--- src/rtl/asm_status_datapath_if.sv ---
// Controller <-> datapath bus for the 8-state ASM pair: decoded state and
// operands flow toward the datapath, status flags and observation outputs flow back.
interface asm_status_datapath_if #(
  parameter int WIDTH = 8,
  parameter int CNT_W = 4
);
  logic             start;
  logic [WIDTH-1:0] data_in;
  logic [7:0]       dec_in;
  logic             x;
  logic             y;
  logic             F;
  logic             E;
  logic [WIDTH-1:0] a_out;
  logic [CNT_W-1:0] cnt_out;
  logic             done;
  logic             onehot_err;

  modport master (
    output start, data_in, dec_in,
    input  x, y, F, E, a_out, cnt_out, done, onehot_err
  );

  modport slave (
    input  start, data_in, dec_in,
    output x, y, F, E, a_out, cnt_out, done, onehot_err
  );
endinterface

--- src/rtl/asm_status_datapath.sv ---
// Datapath half of the 8-state ASM pair: executes the micro-ops of the
// one-hot state on dec_in and returns x/y/F/E status to the controller.
module asm_status_datapath #(
  parameter int WIDTH = 8,
  parameter int CNT_W = 4
) (
  input logic                 clk,
  input logic                 rst,
  asm_status_datapath_if.slave bus
);

  logic [WIDTH-1:0] a_q;
  logic [CNT_W-1:0] cnt_q;
  logic             x_q;
  logic             e_q;
  logic             f_q;
  logic             done_q;
  logic             err_q;
  logic             dec_valid;

  assign dec_valid = $onehot(bus.dec_in);

  always_ff @(posedge clk) begin
    if (rst) begin
      a_q    <= '0;
      cnt_q  <= '0;
      x_q    <= 1'b0;
      e_q    <= 1'b0;
      f_q    <= 1'b0;
      done_q <= 1'b0;
      err_q  <= 1'b0;
    end else if (!dec_valid) begin
      // Malformed state word: freeze datapath, drop pulses, latch the error.
      err_q  <= 1'b1;
      x_q    <= 1'b0;
      done_q <= 1'b0;
    end else begin
      x_q    <= bus.dec_in[0] & bus.start;
      done_q <= bus.dec_in[3] | bus.dec_in[7];
      unique case (1'b1)
        bus.dec_in[0]: begin
          if (bus.start) begin
            a_q   <= bus.data_in;
            cnt_q <= '0;
            e_q   <= 1'b0;
            f_q   <= 1'b0;
          end
        end
        bus.dec_in[1]: begin
          a_q   <= a_q + 1'b1;
          cnt_q <= cnt_q + 1'b1;
        end
        bus.dec_in[2]: begin
          e_q <= a_q[WIDTH-1];
          f_q <= (a_q[1:0] == 2'b11);
        end
        bus.dec_in[3]: a_q <= a_q >> 1;
        bus.dec_in[4]: begin
          a_q   <= a_q << 1;
          cnt_q <= cnt_q + 1'b1;
        end
        bus.dec_in[5]: a_q <= ~a_q;
        bus.dec_in[6]: cnt_q <= cnt_q + 1'b1;
        default: ;
      endcase
    end
  end

  assign bus.x          = x_q;
  assign bus.y          = &cnt_q;
  assign bus.F          = f_q;
  assign bus.E          = e_q;
  assign bus.a_out      = a_q;
  assign bus.cnt_out    = cnt_q;
  assign bus.done       = done_q;
  assign bus.onehot_err = err_q;

endmodule

--- src/flat_wrapper.sv ---
// flat-port wrapper written by rule: the top's interface ports become plain ports
module asm_status_datapath_flat 
#(
  parameter int WIDTH = 8,
  parameter int CNT_W = 4
)
  (clk, rst, bus_start, bus_data_in, bus_dec_in, bus_x, bus_y, bus_F, bus_E, bus_a_out, bus_cnt_out, bus_done, bus_onehot_err);
  asm_status_datapath_if #(.WIDTH(WIDTH), .CNT_W(CNT_W)) bus_i ();
  input logic clk;
  input logic rst;
  input wire logic [$bits(bus_i.start)-1:0] bus_start;
  input wire logic [$bits(bus_i.data_in)-1:0] bus_data_in;
  input wire logic [$bits(bus_i.dec_in)-1:0] bus_dec_in;
  output wire logic [$bits(bus_i.x)-1:0] bus_x;
  output wire logic [$bits(bus_i.y)-1:0] bus_y;
  output wire logic [$bits(bus_i.F)-1:0] bus_F;
  output wire logic [$bits(bus_i.E)-1:0] bus_E;
  output wire logic [$bits(bus_i.a_out)-1:0] bus_a_out;
  output wire logic [$bits(bus_i.cnt_out)-1:0] bus_cnt_out;
  output wire logic [$bits(bus_i.done)-1:0] bus_done;
  output wire logic [$bits(bus_i.onehot_err)-1:0] bus_onehot_err;
  assign bus_i.start = bus_start;
  assign bus_i.data_in = bus_data_in;
  assign bus_i.dec_in = bus_dec_in;
  assign bus_x = bus_i.x;
  assign bus_y = bus_i.y;
  assign bus_F = bus_i.F;
  assign bus_E = bus_i.E;
  assign bus_a_out = bus_i.a_out;
  assign bus_cnt_out = bus_i.cnt_out;
  assign bus_done = bus_i.done;
  assign bus_onehot_err = bus_i.onehot_err;
  asm_status_datapath #(.WIDTH(WIDTH), .CNT_W(CNT_W)) u_core (.clk(clk), .rst(rst), .bus(bus_i));
endmodule
--- config.mk ---
export PLATFORM = ihp-sg13g2
export DESIGN_NAME = asm_status_datapath_flat
export DESIGN_NICKNAME = d
export VERILOG_FILES = /design/src/rtl/asm_status_datapath_if.sv /design/src/rtl/asm_status_datapath.sv /design/src/flat_wrapper.sv
export SDC_FILE = /design/constraint.sdc
export NUM_CORES = 1
export LEC_CHECK = 0
export ABC_AREA = 0
export ABC_CLOCK_PERIOD_IN_PS = 1400
export BUFFER_PORTS_ARGS = -buffer_cell sg13g2_buf_2
export CORE_MARGIN = 24
export CORE_UTILIZATION = 25
export CTS_CLUSTER_DIAMETER = 100
export DETAILED_ROUTE_END_ITERATION = 10
export PLACE_DENSITY = 0.54
export RECOVER_POWER = 100
export SYNTH_ARGS = -nofsm -noshare
export SYNTH_HDL_FRONTEND = slang
export SYNTH_SLANG_ARGS = --single-unit
--- constraint.sdc ---
create_clock -name clk -period 1.4 [get_ports clk]
set_clock_uncertainty 0.1 [all_clocks]
set_input_delay 0.28 -clock clk [delete_from_list [all_inputs] [get_ports clk]]
set_output_delay 0.28 -clock clk [all_outputs]
set_load 0.01 [all_outputs]
--- ihp-sg13g2_excerpts/config.mk ---
# From ihp-sg13g2/config.mk (excerpt)
# A value set with ?= is a default, which the design's own settings replace.
export DONT_USE_CELLS += \
sg13g2_lgcp_1 \
sg13g2_sighold \
sg13g2_slgcp_1 \
sg13g2_dfrbp_2
export MIN_ROUTING_LAYER    ?= Metal2
export MAX_ROUTING_LAYER    ?= Metal5
--- ihp-sg13g2_excerpts/tech.lef ---
# From ihp-sg13g2/lef/sg13g2_tech.lef (excerpt)
LAYER Metal2
  TYPE ROUTING ;
  DIRECTION VERTICAL ;
  PITCH 0.48 ;
  WIDTH 0.20 ;
END Metal2
LAYER Metal3
  TYPE ROUTING ;
  DIRECTION HORIZONTAL ;
  PITCH 0.42 ;
  WIDTH 0.20 ;
END Metal3
LAYER Metal4
  TYPE ROUTING ;
  DIRECTION VERTICAL ;
  PITCH 0.48 ;
  WIDTH 0.20 ;
END Metal4
LAYER Metal5
  TYPE ROUTING ;
  DIRECTION HORIZONTAL ;
  PITCH 0.42 ;
  WIDTH 0.20 ;
END Metal5
# From ihp-sg13g2/lef/sg13g2_stdcell.lef (excerpt)
SITE CoreSite
  CLASS CORE ;
  SIZE 0.48 BY 3.78 ;
END CoreSite
--- ihp-sg13g2_excerpts/setRC.tcl ---
# From ihp-sg13g2/setRC.tcl (excerpt)
# Resistance in kohm and capacitance in pF, per um of wire. Final timing uses extracted values instead.
set_layer_rc -layer Metal2 -resistance 2.53519E-03 -capacitance 1.69121E-04
set_layer_rc -layer Metal3 -resistance 1.54329E-03 -capacitance 1.82832E-04
set_layer_rc -layer Metal4 -resistance 6.31424E-04 -capacitance 1.66454E-04
set_layer_rc -layer Metal5 -resistance 6.84051E-04 -capacitance 8.57431E-05
set_wire_rc -signal -resistance 2.07259E-03 -capacitance 1.73072E-04
set_wire_rc -clock -resistance 2.48603E-03 -capacitance 1.44812E-04
--- ihp-sg13g2_excerpts/cells.lib ---
/* Excerpt of the cell library that the flow read, with its values unchanged. Cells: for some kinds
   of gate, the type with the most instances after synthesis of run 1. Some cells of the worst setup
   path after synthesis of run 1 are included. Some of that path's arcs have their delay table, in
   full. Further tables are examples, with their first few index points only. Everything else is
   left out. */
/* ihp-sg13g2/lib/sg13g2_stdcell_typ_1p20V_25C.lib */
library (sg13g2_stdcell_typ_1p20V_25C) {
  delay_model : table_lookup;
  capacitive_load_unit (1,pf);
  leakage_power_unit : "1pW";
  time_unit : "1ns";
  voltage_unit : "1V";
  nom_temperature : 25;
  nom_voltage : 1.2;
  operating_conditions (sg13g2_stdcell_typ_1p20V_25C) {
    process : 1;
    temperature : 25;
    voltage : 1.2;
  }
  lu_table_template (TIMING_DELAY_7x7ds1) {
    variable_1 : input_net_transition;
    variable_2 : total_output_net_capacitance;
  }
  power_lut_template (passive_POWER_7x1ds1) {
    variable_1 : input_transition_time;
  }
  cell (sg13g2_a21oi_1) {
    area : 9.072;
    cell_leakage_power : 114.477;
    pin (Y) {
      direction : "output";
      function : "!((A1*A2)+B1)";
      max_capacitance : 0.3;
      timing () {
        related_pin : "A2";
        timing_sense : negative_unate;
        timing_type : combinational;
        cell_rise (TIMING_DELAY_7x7ds1) {
          index_1 ("0.0186, 0.0966, 0.174, 0.3294, 0.6408, 1.263, 2.5074");
          index_2 ("0.001, 0.0234, 0.039, 0.0648, 0.108, 0.18, 0.3");
          values ( \
            "0.0549455, 0.186451, 0.276798, 0.42621, 0.675843, 1.09195, 1.7847", \
            "0.0831245, 0.219637, 0.310125, 0.459486, 0.709508, 1.12567, 1.81979", \
            "0.100136, 0.247476, 0.338835, 0.488364, 0.738427, 1.15533, 1.84734", \
            "0.12236, 0.296557, 0.393826, 0.546295, 0.796906, 1.21322, 1.90683", \
            "0.149599, 0.375366, 0.487611, 0.654506, 0.914106, 1.33362, 2.02739", \
            "0.180584, 0.486707, 0.627909, 0.826543, 1.11728, 1.56075, 2.26428", \
            "0.221985, 0.635455, 0.826465, 1.08257, 1.43728, 1.94731, 2.70578" \
          );
        }
      }
    }
    pin (A1) {
      direction : "input";
      capacitance : 0.00301392;
    }
    pin (A2) {
      direction : "input";
      capacitance : 0.00304949;
    }
    pin (B1) {
      direction : "input";
      capacitance : 0.00287829;
    }
  }
  cell (sg13g2_dfrbpq_1) {
    area : 48.9888;
    cell_leakage_power : 510.516;
    pin (Q) {
      direction : "output";
      function : "IQ";
      max_capacitance : 0.3;
    }
    pin (CLK) {
      direction : "input";
      capacitance : 0.00276968;
      internal_power () {
        rise_power (passive_POWER_7x1ds1) {
          index_1 ("0.0186, 0.0966, 0.174");
          values ( \
            "0.0110468, 0.0106605, 0.0106869" \
          );
        }
      }
    }
    pin (D) {
      direction : "input";
      capacitance : 0.00141962;
    }
    pin (RESET_B) {
      direction : "input";
      capacitance : 0.00508666;
    }
    ff (IQ,IQN) {
      clear : "RESET_B'";
      clocked_on : "CLK";
      next_state : "D";
    }
  }
  cell (sg13g2_nand2_1) {
    area : 7.2576;
    cell_leakage_power : 81.2456;
    pin (Y) {
      direction : "output";
      function : "!(A*B)";
      max_capacitance : 0.3;
    }
    pin (A) {
      direction : "input";
      capacitance : 0.00288593;
    }
    pin (B) {
      direction : "input";
      capacitance : 0.00297812;
    }
  }
  cell (sg13g2_nor2_1) {
    area : 7.2576;
    cell_leakage_power : 82.9235;
    pin (Y) {
      direction : "output";
      function : "!(A+B)";
      max_capacitance : 0.3;
    }
    pin (A) {
      direction : "input";
      capacitance : 0.00304068;
    }
    pin (B) {
      direction : "input";
      capacitance : 0.00291906;
    }
  }
  cell (sg13g2_o21ai_1) {
    area : 9.072;
    cell_leakage_power : 126.64;
    pin (Y) {
      direction : "output";
      function : "!((A1+A2)*B1)";
      max_capacitance : 0.3;
      timing () {
        related_pin : "A1";
        timing_sense : negative_unate;
        timing_type : combinational;
        cell_fall (TIMING_DELAY_7x7ds1) {
          index_1 ("0.0186, 0.0966, 0.174, 0.3294, 0.6408, 1.263, 2.5074");
          index_2 ("0.001, 0.0234, 0.039, 0.0648, 0.108, 0.18, 0.3");
          values ( \
            "0.0463427, 0.141384, 0.206096, 0.312835, 0.491527, 0.788969, 1.28459", \
            "0.0732122, 0.176555, 0.241735, 0.348663, 0.527427, 0.824863, 1.32033", \
            "0.089886, 0.206298, 0.274053, 0.382101, 0.560917, 0.858647, 1.35448", \
            "0.11147, 0.254549, 0.329951, 0.444608, 0.626838, 0.925009, 1.42063", \
            "0.137592, 0.328458, 0.419869, 0.550991, 0.749079, 1.05726, 1.55546", \
            "0.166737, 0.433131, 0.552685, 0.716619, 0.949946, 1.29328, 1.81636", \
            "0.199399, 0.565233, 0.732938, 0.954609, 1.25187, 1.66783, 2.264" \
          );
        }
      }
    }
    pin (A1) {
      direction : "input";
      capacitance : 0.00337155;
    }
    pin (A2) {
      direction : "input";
      capacitance : 0.0033406;
    }
    pin (B1) {
      direction : "input";
      capacitance : 0.00320963;
    }
  }
}
== Use of the excerpt's cells after synthesis of run 1 ==
Cells by type
  a21oi_1: count 21, total area 190.5 µm²
  o21ai_1: count 21, total area 190.5 µm²
  dfrbpq_1: count 17, total area 832.8 µm²
  nor2_1: count 13, total area 94.3 µm²
  nand2_1: count 11, total area 79.8 µm²
  other types (24): count 90, total area 965.1 µm²
  all cells: count 173, total area 2353.2 µm²

== Cell delays on the worst setup path before layout of run 1 ==
OpenSTA, ideal clock, no wires.
Start of the path
  path kind: in2reg
  arrival at the input port: 0.2800 ns
Arcs
  buf_8: timing arc A->X, edges rise->rise, slew at the input 0.0000 ns, fanout 7, load 0.0290 pF, arc delay 0.0578 ns
  xor2_1: timing arc A->X, edges rise->rise, slew at the input 0.0271 ns, fanout 4, load 0.0120 pF, arc delay 0.1413 ns
  nor4_1: timing arc B->Y, edges rise->fall, slew at the input 0.1263 ns, fanout 1, load 0.0058 pF, arc delay 0.0864 ns
  nor4_2: timing arc A->Y, edges fall->rise, slew at the input 0.0584 ns, fanout 5, load 0.0178 pF, arc delay 0.2253 ns
  a21o_1: timing arc A2->X, edges rise->rise, slew at the input 0.2106 ns, fanout 1, load 0.0087 pF, arc delay 0.1758 ns
  buf_8: timing arc A->X, edges rise->rise, slew at the input 0.0531 ns, fanout 10, load 0.0324 pF, arc delay 0.0850 ns
  o21ai_1: timing arc A1->Y, edges rise->fall, slew at the input 0.0310 ns, fanout 1, load 0.0030 pF, arc delay 0.0592 ns
  a21oi_1: timing arc A2->Y, edges fall->rise, slew at the input 0.0463 ns, fanout 1, load 0.0014 pF, arc delay 0.0674 ns
End of the path
  data arrival time: 1.1782 ns
  data required time: 1.1738 ns
  setup slack: -0.0043 ns

==> impl_metrics.toml, run 1 <==
[run_status]
status = "finished with violations"
violations = "negative setup slack"

[worst_setup_path]
cpMaxStageDelayCell = "nor4_2"
reg2reg_depth = 5
end_kind = "flip-flop"
path_buf_inv = 2
slowest_delay_ns = 0.25
crit_fanout = 6
path_common_cell = "nor4_2"
critical_path_class = "primary input to flip-flop"
startpoint = "bus_dec_in[4]"
setup.worst_path.start_class = "primary input"
arrival_ns = 1.37
worstReg2RegStart = "u_core.bus.a_out[0]"
cp.depth = 8
cp.required_ns = 1.36
path_cells = "buf_16 > xor2_1 > nor4_2 > nor4_2 > a21o_1 > buf_8 > o21ai_1 > a21oi_1"
cp_top_family = "compound AO/OA/AOI/OAI gates"

[detailed_routing]
wl_um = 6160
drc = 0
wl_per_cell_um = 22.8
drt_first_iter_violations = 95
viasPerCell = 5.70
vias = 1540
wl_metal3_um = 2920
route.layer.metal2.wl_um = 3000
dr.pass1.iters = 4
dr_wl_metal4_um = 230
ant_nets = 0

[timing]
maxSlewHeadroom_pct = 90.4
max_freq_mhz = 711
rsz0062_at_grt = "true"
finalCritPeriodShare_pct = 100
tightest_slew_ns = 0.241
layout_setup_ws_ns = -0.00621
setup_viol = 1
setup-tns-final_ns = -0.00621
fanout_violations = 0
hold_viol = 0
drv_slew = 0
layout_min_cycle_time_ns = 1.41

[placement]
post-place-ws_ns = -0.183
gp_congestion = 0.506
port_buffers = 36
dp_hpwl_um = 4840

[finish]
nets = 288
n_antenna_cell = 0
fin_util_pct = 36.3
multiInputGateArea_um2 = 1410
n_fill_cell = 633
seq_area_um2 = 833
syn_to_final_growth_pct = 41.3
drive_above_1_share_pct = 15.2

[flow_run]
maxCapViolCount = 0

[logic_synthesis]
synth.top_cells.by_area = "dfrbpq_1 35%, a21oi_1 8.1%, o21ai_1 8.1%, a221oi_1 4.9%, nor2_1 4.0%"
synth_cells = 173
synth_top_area_cell = "dfrbpq_1"
ys_types = 29
netlist.area_leader.share_pct = 35.4
yosysWarnings = 1
synthFlopType = "dfrbpq_1"
syn_area_um2 = 2350
avgSynthCellArea_um2 = 13.6
synth_commonest_cells = "21 x a21oi_1, 21 x o21ai_1, 17 x dfrbpq_1, 13 x nor2_1, 11 x nand2_1"
ys_seq_area_share_pct = 35.4
ys_ff_latch = 17

[worst_hold_path]
hold-path-cell-count = 2
hold_path_startpoint = "rst"
hold_path.class = "primary input to flip-flop"

[cts]
root_buffer = "buf_4"
clock_latency_ns = 0.19
numCtsBuffers = 5
cts_max_level = 2
cts_tree = "built"
clk_path_buf_depth = 2
holdBufCountCts = 0
cts.sink_count = 17
path_clk_slew_ns = 0.04

[power]
p_per_area_nw_per_um2 = 332
p_leak_nw = 375
ir_drop_mv = 3.26

[floorplanning]
die_w_um = 145
fp.dieArea_um2 = 21000
core_area_um2 = 9160
num_io_pins = 37
die_y_um = 145
taps = 0
num_rows = 25
start_util_pct = 25.7

[global_route]
first_global_vias = 1576
antenna_found_initial = 0
grt_overflow_total = 0
grt_usage_pct = 3.89
grt_pass1_wl_um = 9500
grt_start_max_net_pins = 9
logic make-up (layout without fill, tap and decap cells):
group | after synthesis | in the layout | synth area share, %
mux | 1 | 1 | 0.771
compound gates | 60 | 60 | 26.4
xor+xnor | 4 | 4 | 2.47
other cells | 1 | 17 | 0.308
flops | 17 | 17 | 35.4
buf+inv | 19 | 100 | 6.86
simple gates | 71 | 71 | 27.8
state kept, by name, summed over array words and instances, names as in the netlist:
| register | cells |
|---|---|
| u_core.bus.cnt_out | 4 |
| u_core.bus.done | 1 |
| u_core.bus.E | 1 |
| u_core.bus.onehot_err | 1 |
| u_core.bus.x | 1 |
| u_core.bus.a_out | 8 |
| u_core.bus.F | 1 |
placed cells by master (no fill, tap or decap):
| master | synthesis | routed |
|---|---|---|
| xnor2_1 | 2 | 2 |
| and4_1 | 2 | 2 |
| nor2b_1 | 4 | 4 |
| or4_1 | 1 | 1 |
| inv_1 | 10 | 13 |
| nor2_1 | 13 | 13 |
| tiehi | 1 | 17 |
| buf_8 | 2 | 2 |
| or2_1 | 3 | 3 |
| nand2_1 | 11 | 10 |
| a21oi_1 | 21 | 19 |
| nand2b_1 | 6 | 6 |
| o21ai_1 | 21 | 21 |
| nand4_1 | 3 | 3 |
| nor4_2 | 2 | 6 |
| buf_1 | 5 | 57 |
| nand3_1 | 5 | 5 |
| buf_2 | 1 | 19 |
| dfrbpq_1 | 17 | 17 |
| nand2_2 | 0 | 1 |
| nor3_1 | 9 | 9 |
| a21oi_2 | 1 | 3 |
| and2_1 | 8 | 8 |
| a21o_1 | 6 | 5 |
| a221oi_1 | 8 | 8 |
| xor2_1 | 2 | 2 |
| mux2_1 | 1 | 1 |
| a22oi_1 | 3 | 3 |
| buf_16 | 0 | 4 |
| a21o_2 | 0 | 1 |
| buf_4 | 1 | 5 |
path summary, 6_finish.rpt:
kind	endpoint	slack [ns]
worst max-delay path	u_core.bus.a_out[2]	-0.006
worst min register to register	u_core.bus.onehot_err	0.19
worst max register to register	u_core.bus.a_out[6]	0.19
worst min-delay path	u_core.bus.done	0.15
where the power goes:
group	switching, mW	total [mW]	internal [mW]
combinational	0.0879	0.170	0.0820
clock	0.127	0.265	0.138
sequential	0.00478	0.669	0.664
per-stage QoR:
step / hold WS (ns) / cells / power, mW / cell area [µm²]
after detailed placement: 0.192 / 254 / 0.819 / 2990
final: 0.154 / 270 / 1.10 / 3330
after floorplan: 0.195 / 189 / 0.755 / 2470
after global routing: 0.164 / 270 / 1.15 / 3330
after CTS: 0.150 / 262 / 1.09 / 3080
after global placement: 0.188 / 254 / 0.818 / 2990
metal layers:
| metal | vias to the layer above | part of all wire [%] | track usage (%) |
|---|---|---|---|
| Metal1 | 815 | - | - |
| Metal5 | - | 0 | 0 |
| Metal4 | 0 | 3.7 | 0 |
| Metal2 | 678 | 49 | 8.93 |
| Metal3 | 47 | 47 | 6.84 |
layout make-up:
class / count / area share [%]
clock buffer: 5 / 2.18
clock inverter: 3 / 0.491
inverter: 10 / 1.64
multi-input combinational: 136 / 42.4
sequential: 17 / 25.0
tie: 17 / 3.71
timing repair buffer: 82 / 24.5
what timing repair did:
action | in CTS | in global routing
setup buffers | 0 | 8
endpoints found under the setup margin | 0 | 17
resized for setup | 0 | 19
Note: power is estimated with default switching activity, not from simulation.
==> run 2, diff against run 1 <==
ABC_AREA = 1   (was 0)
==> impl_metrics.toml, run 2 <==
[cts]
holdBufCountCts = 0
clock_latency_ns = 0.19
cts_resized = 0
cts_tree = "built"
clk_path_buf_depth = 2
path_clk_slew_ns = 0.04
numCtsBuffers = 5
root_buffer = "buf_4"
cts.sink_count = 17
cts_max_level = 2
cts_setup_buffers = 0

[power]
ir_drop_mv = 3.22
p_per_area_nw_per_um2 = 364
total_power_mw = 1.13
p_leak_nw = 393

[floorplanning]
taps = 0
start_util_pct = 26.5
die_y_um = 148
core_area_um2 = 9390
num_io_pins = 37
num_rows = 25
die_w_um = 148
fp.dieArea_um2 = 21900

[global_route]
first_global_vias = 1532
grt_overflow_total = 0
grt_usage_pct = 3.90
grt_start_max_net_pins = 9
grt_pass1_wl_um = 9390
antenna_found_initial = 0

[worst_setup_path]
path_cells = "inv_1 > nor3_2 > nand2_1 > nor2b_1 > nand2b_1 > a21oi_1 > nand2_1 > nor2b_1"
arrival_ns = 1.21
critical_path_class = "flip-flop to flip-flop"
end_kind = "flip-flop"
crit_fanout = 6
cp.required_ns = 1.37
slowest_delay_ns = 0.26
cp_top_family = "simple AND/OR/NAND/NOR gates"
cpMaxStageDelayCell = "dfrbpq_1"
path_buf_inv = 1
setup.worst_path.start_class = "flip-flop"

[timing]
drv_slew = 0
max_freq_mhz = 804
setup_viol = 0
fin_hold_ws_ns = 0.129
maxSlewHeadroom_pct = 92.5
fanout_violations = 0
hold_viol = 0
tightest_slew_ns = 0.187
layout_min_cycle_time_ns = 1.24
setup-tns-final_ns = 0
rsz0062_at_grt = "false"
finalCritPeriodShare_pct = 88.9

[logic_synthesis]
ys_ff_latch = 17
synth_top_area_cell = "dfrbpq_1"
synth.top_cells.by_area = "dfrbpq_1 33%, nand2_1 14%, nor2_1 6.7%, a21oi_1 6.2%, nand3_1 5.5%"
avgSynthCellArea_um2 = 12.2
synth_commonest_cells = "47 x nand2_1, 23 x nor2_1, 22 x inv_1, 17 x a21oi_1, 17 x dfrbpq_1"
ys_seq_area_share_pct = 33.4
synthFlopType = "dfrbpq_1"
yosysMostFrequentCell = "nand2_1"
synth_cells = 205
ys_types = 28
netlist.area_leader.share_pct = 33.4
syn_area_um2 = 2490
yosysWarnings = 1

[finish]
drive_above_1_share_pct = 15.3
layout_commonest_cell = "nand2_1"
nets = 305
final_cell_mix = "47 x nand2_1, 42 x buf_1, 25 x inv_1, 23 x nor2_1, 18 x buf_2"
fin_cells = 287
fin_area_um2 = 3120
syn_to_final_growth_pct = 25.1
n_fill_cell = 679
largest_register_ffs = 8
n_antenna_cell = 0

[detailed_routing]
wl_per_cell_um = 21.4
wl_metal3_um = 2780
drt_first_iter_violations = 53
vias = 1445
wl_um = 6150
viasPerCell = 5.03
ant_nets = 0
drc = 0
dr_wl_metal4_um = 65
route.layer.metal2.wl_um = 3310
top_layer_used = "Metal4"
dr.pass1.iters = 4

[placement]
port_buffers = 36
dp_hpwl_um = 5010
dpl-instance-area_um2 = 3060
gp_congestion = 0.488
post-place-cells = 279

[worst_hold_path]
hold_path.class = "primary input to flip-flop"

[flow_run]
maxCapViolCount = 0

[run_status]
status = "finished clean"
-- run 2: changes by cell type after synthesis, moves of 5 or more --
cell / delta
nand2_1: +36
inv_1: +12
o21ai_1: -17
nor2_1: +10
nand3_1: +10
and2_1: -7
nand2_2: +5
nor2_2: +7
-- run 2: path summary, 6_finish.rpt --
check             cells past startpoint  slack [ns]                    end                   from
setup / recovery                      8        0.16    u_core.bus.a_out[6]    u_core.bus.a_out[2]
hold / removal                        2        0.13  u_core.bus.onehot_err                    rst
setup reg to reg                      8        0.16    u_core.bus.a_out[6]    u_core.bus.a_out[2]
hold reg to reg                       2        0.19  u_core.bus.onehot_err  u_core.bus.onehot_err
-- run 2: logic make-up after synthesis --
| family | Yosys count | share of synthesized area, % |
|---|---|---|
| AO/OA/AOI/OAI | 28 | 11.4 |
| AND/OR/NAND/NOR | 124 | 42.1 |
| XOR/XNOR | 6 | 3.50 |
| buffers and inverters | 29 | 9.25 |
| flip-flops | 17 | 33.4 |
| other | 1 | 0.291 |
-- run 2: cell type report --
class / count / area, µm² / share of cell area, %
Clock inverter: 3 / 16.3 / 0.524
Timing Repair Buffer: 62 / 506 / 16.2
Clock buffer: 5 / 72.6 / 2.33
Tie cell: 17 / 123 / 3.96
Sequential cell: 17 / 833 / 26.7
Inverter: 25 / 145 / 4.66
Multi-Input combinational cell: 158 / 1420 / 45.6
-- run 2: metrics by stage --
| stage | util, % | setup WS [ns] |
|---|---|---|
| floorplan | - | 0.0951 |
| global placement | 32.6 | -0.0120 |
| detailed placement | 32.6 | -0.0288 |
| CTS | 33.6 | 0.165 |
| global route | 33.2 | 0.0403 |
| finish | 33.2 | 0.156 |
-- run 2: routing by layer --
metal	GRT usage [%]	vias up
Metal5	0	-
Metal2	9.27	613
Metal1	-	821
Metal3	6.60	11
Metal4	0	0
-- run 2: power by group --
part / internal (mW) / switching (mW) / total, mW
clock: 0.138 / 0.130 / 0.268
combinational: 0.0764 / 0.103 / 0.179
sequential: 0.676 / 0.0108 / 0.687
total: 0.890 / 0.244 / 1.13
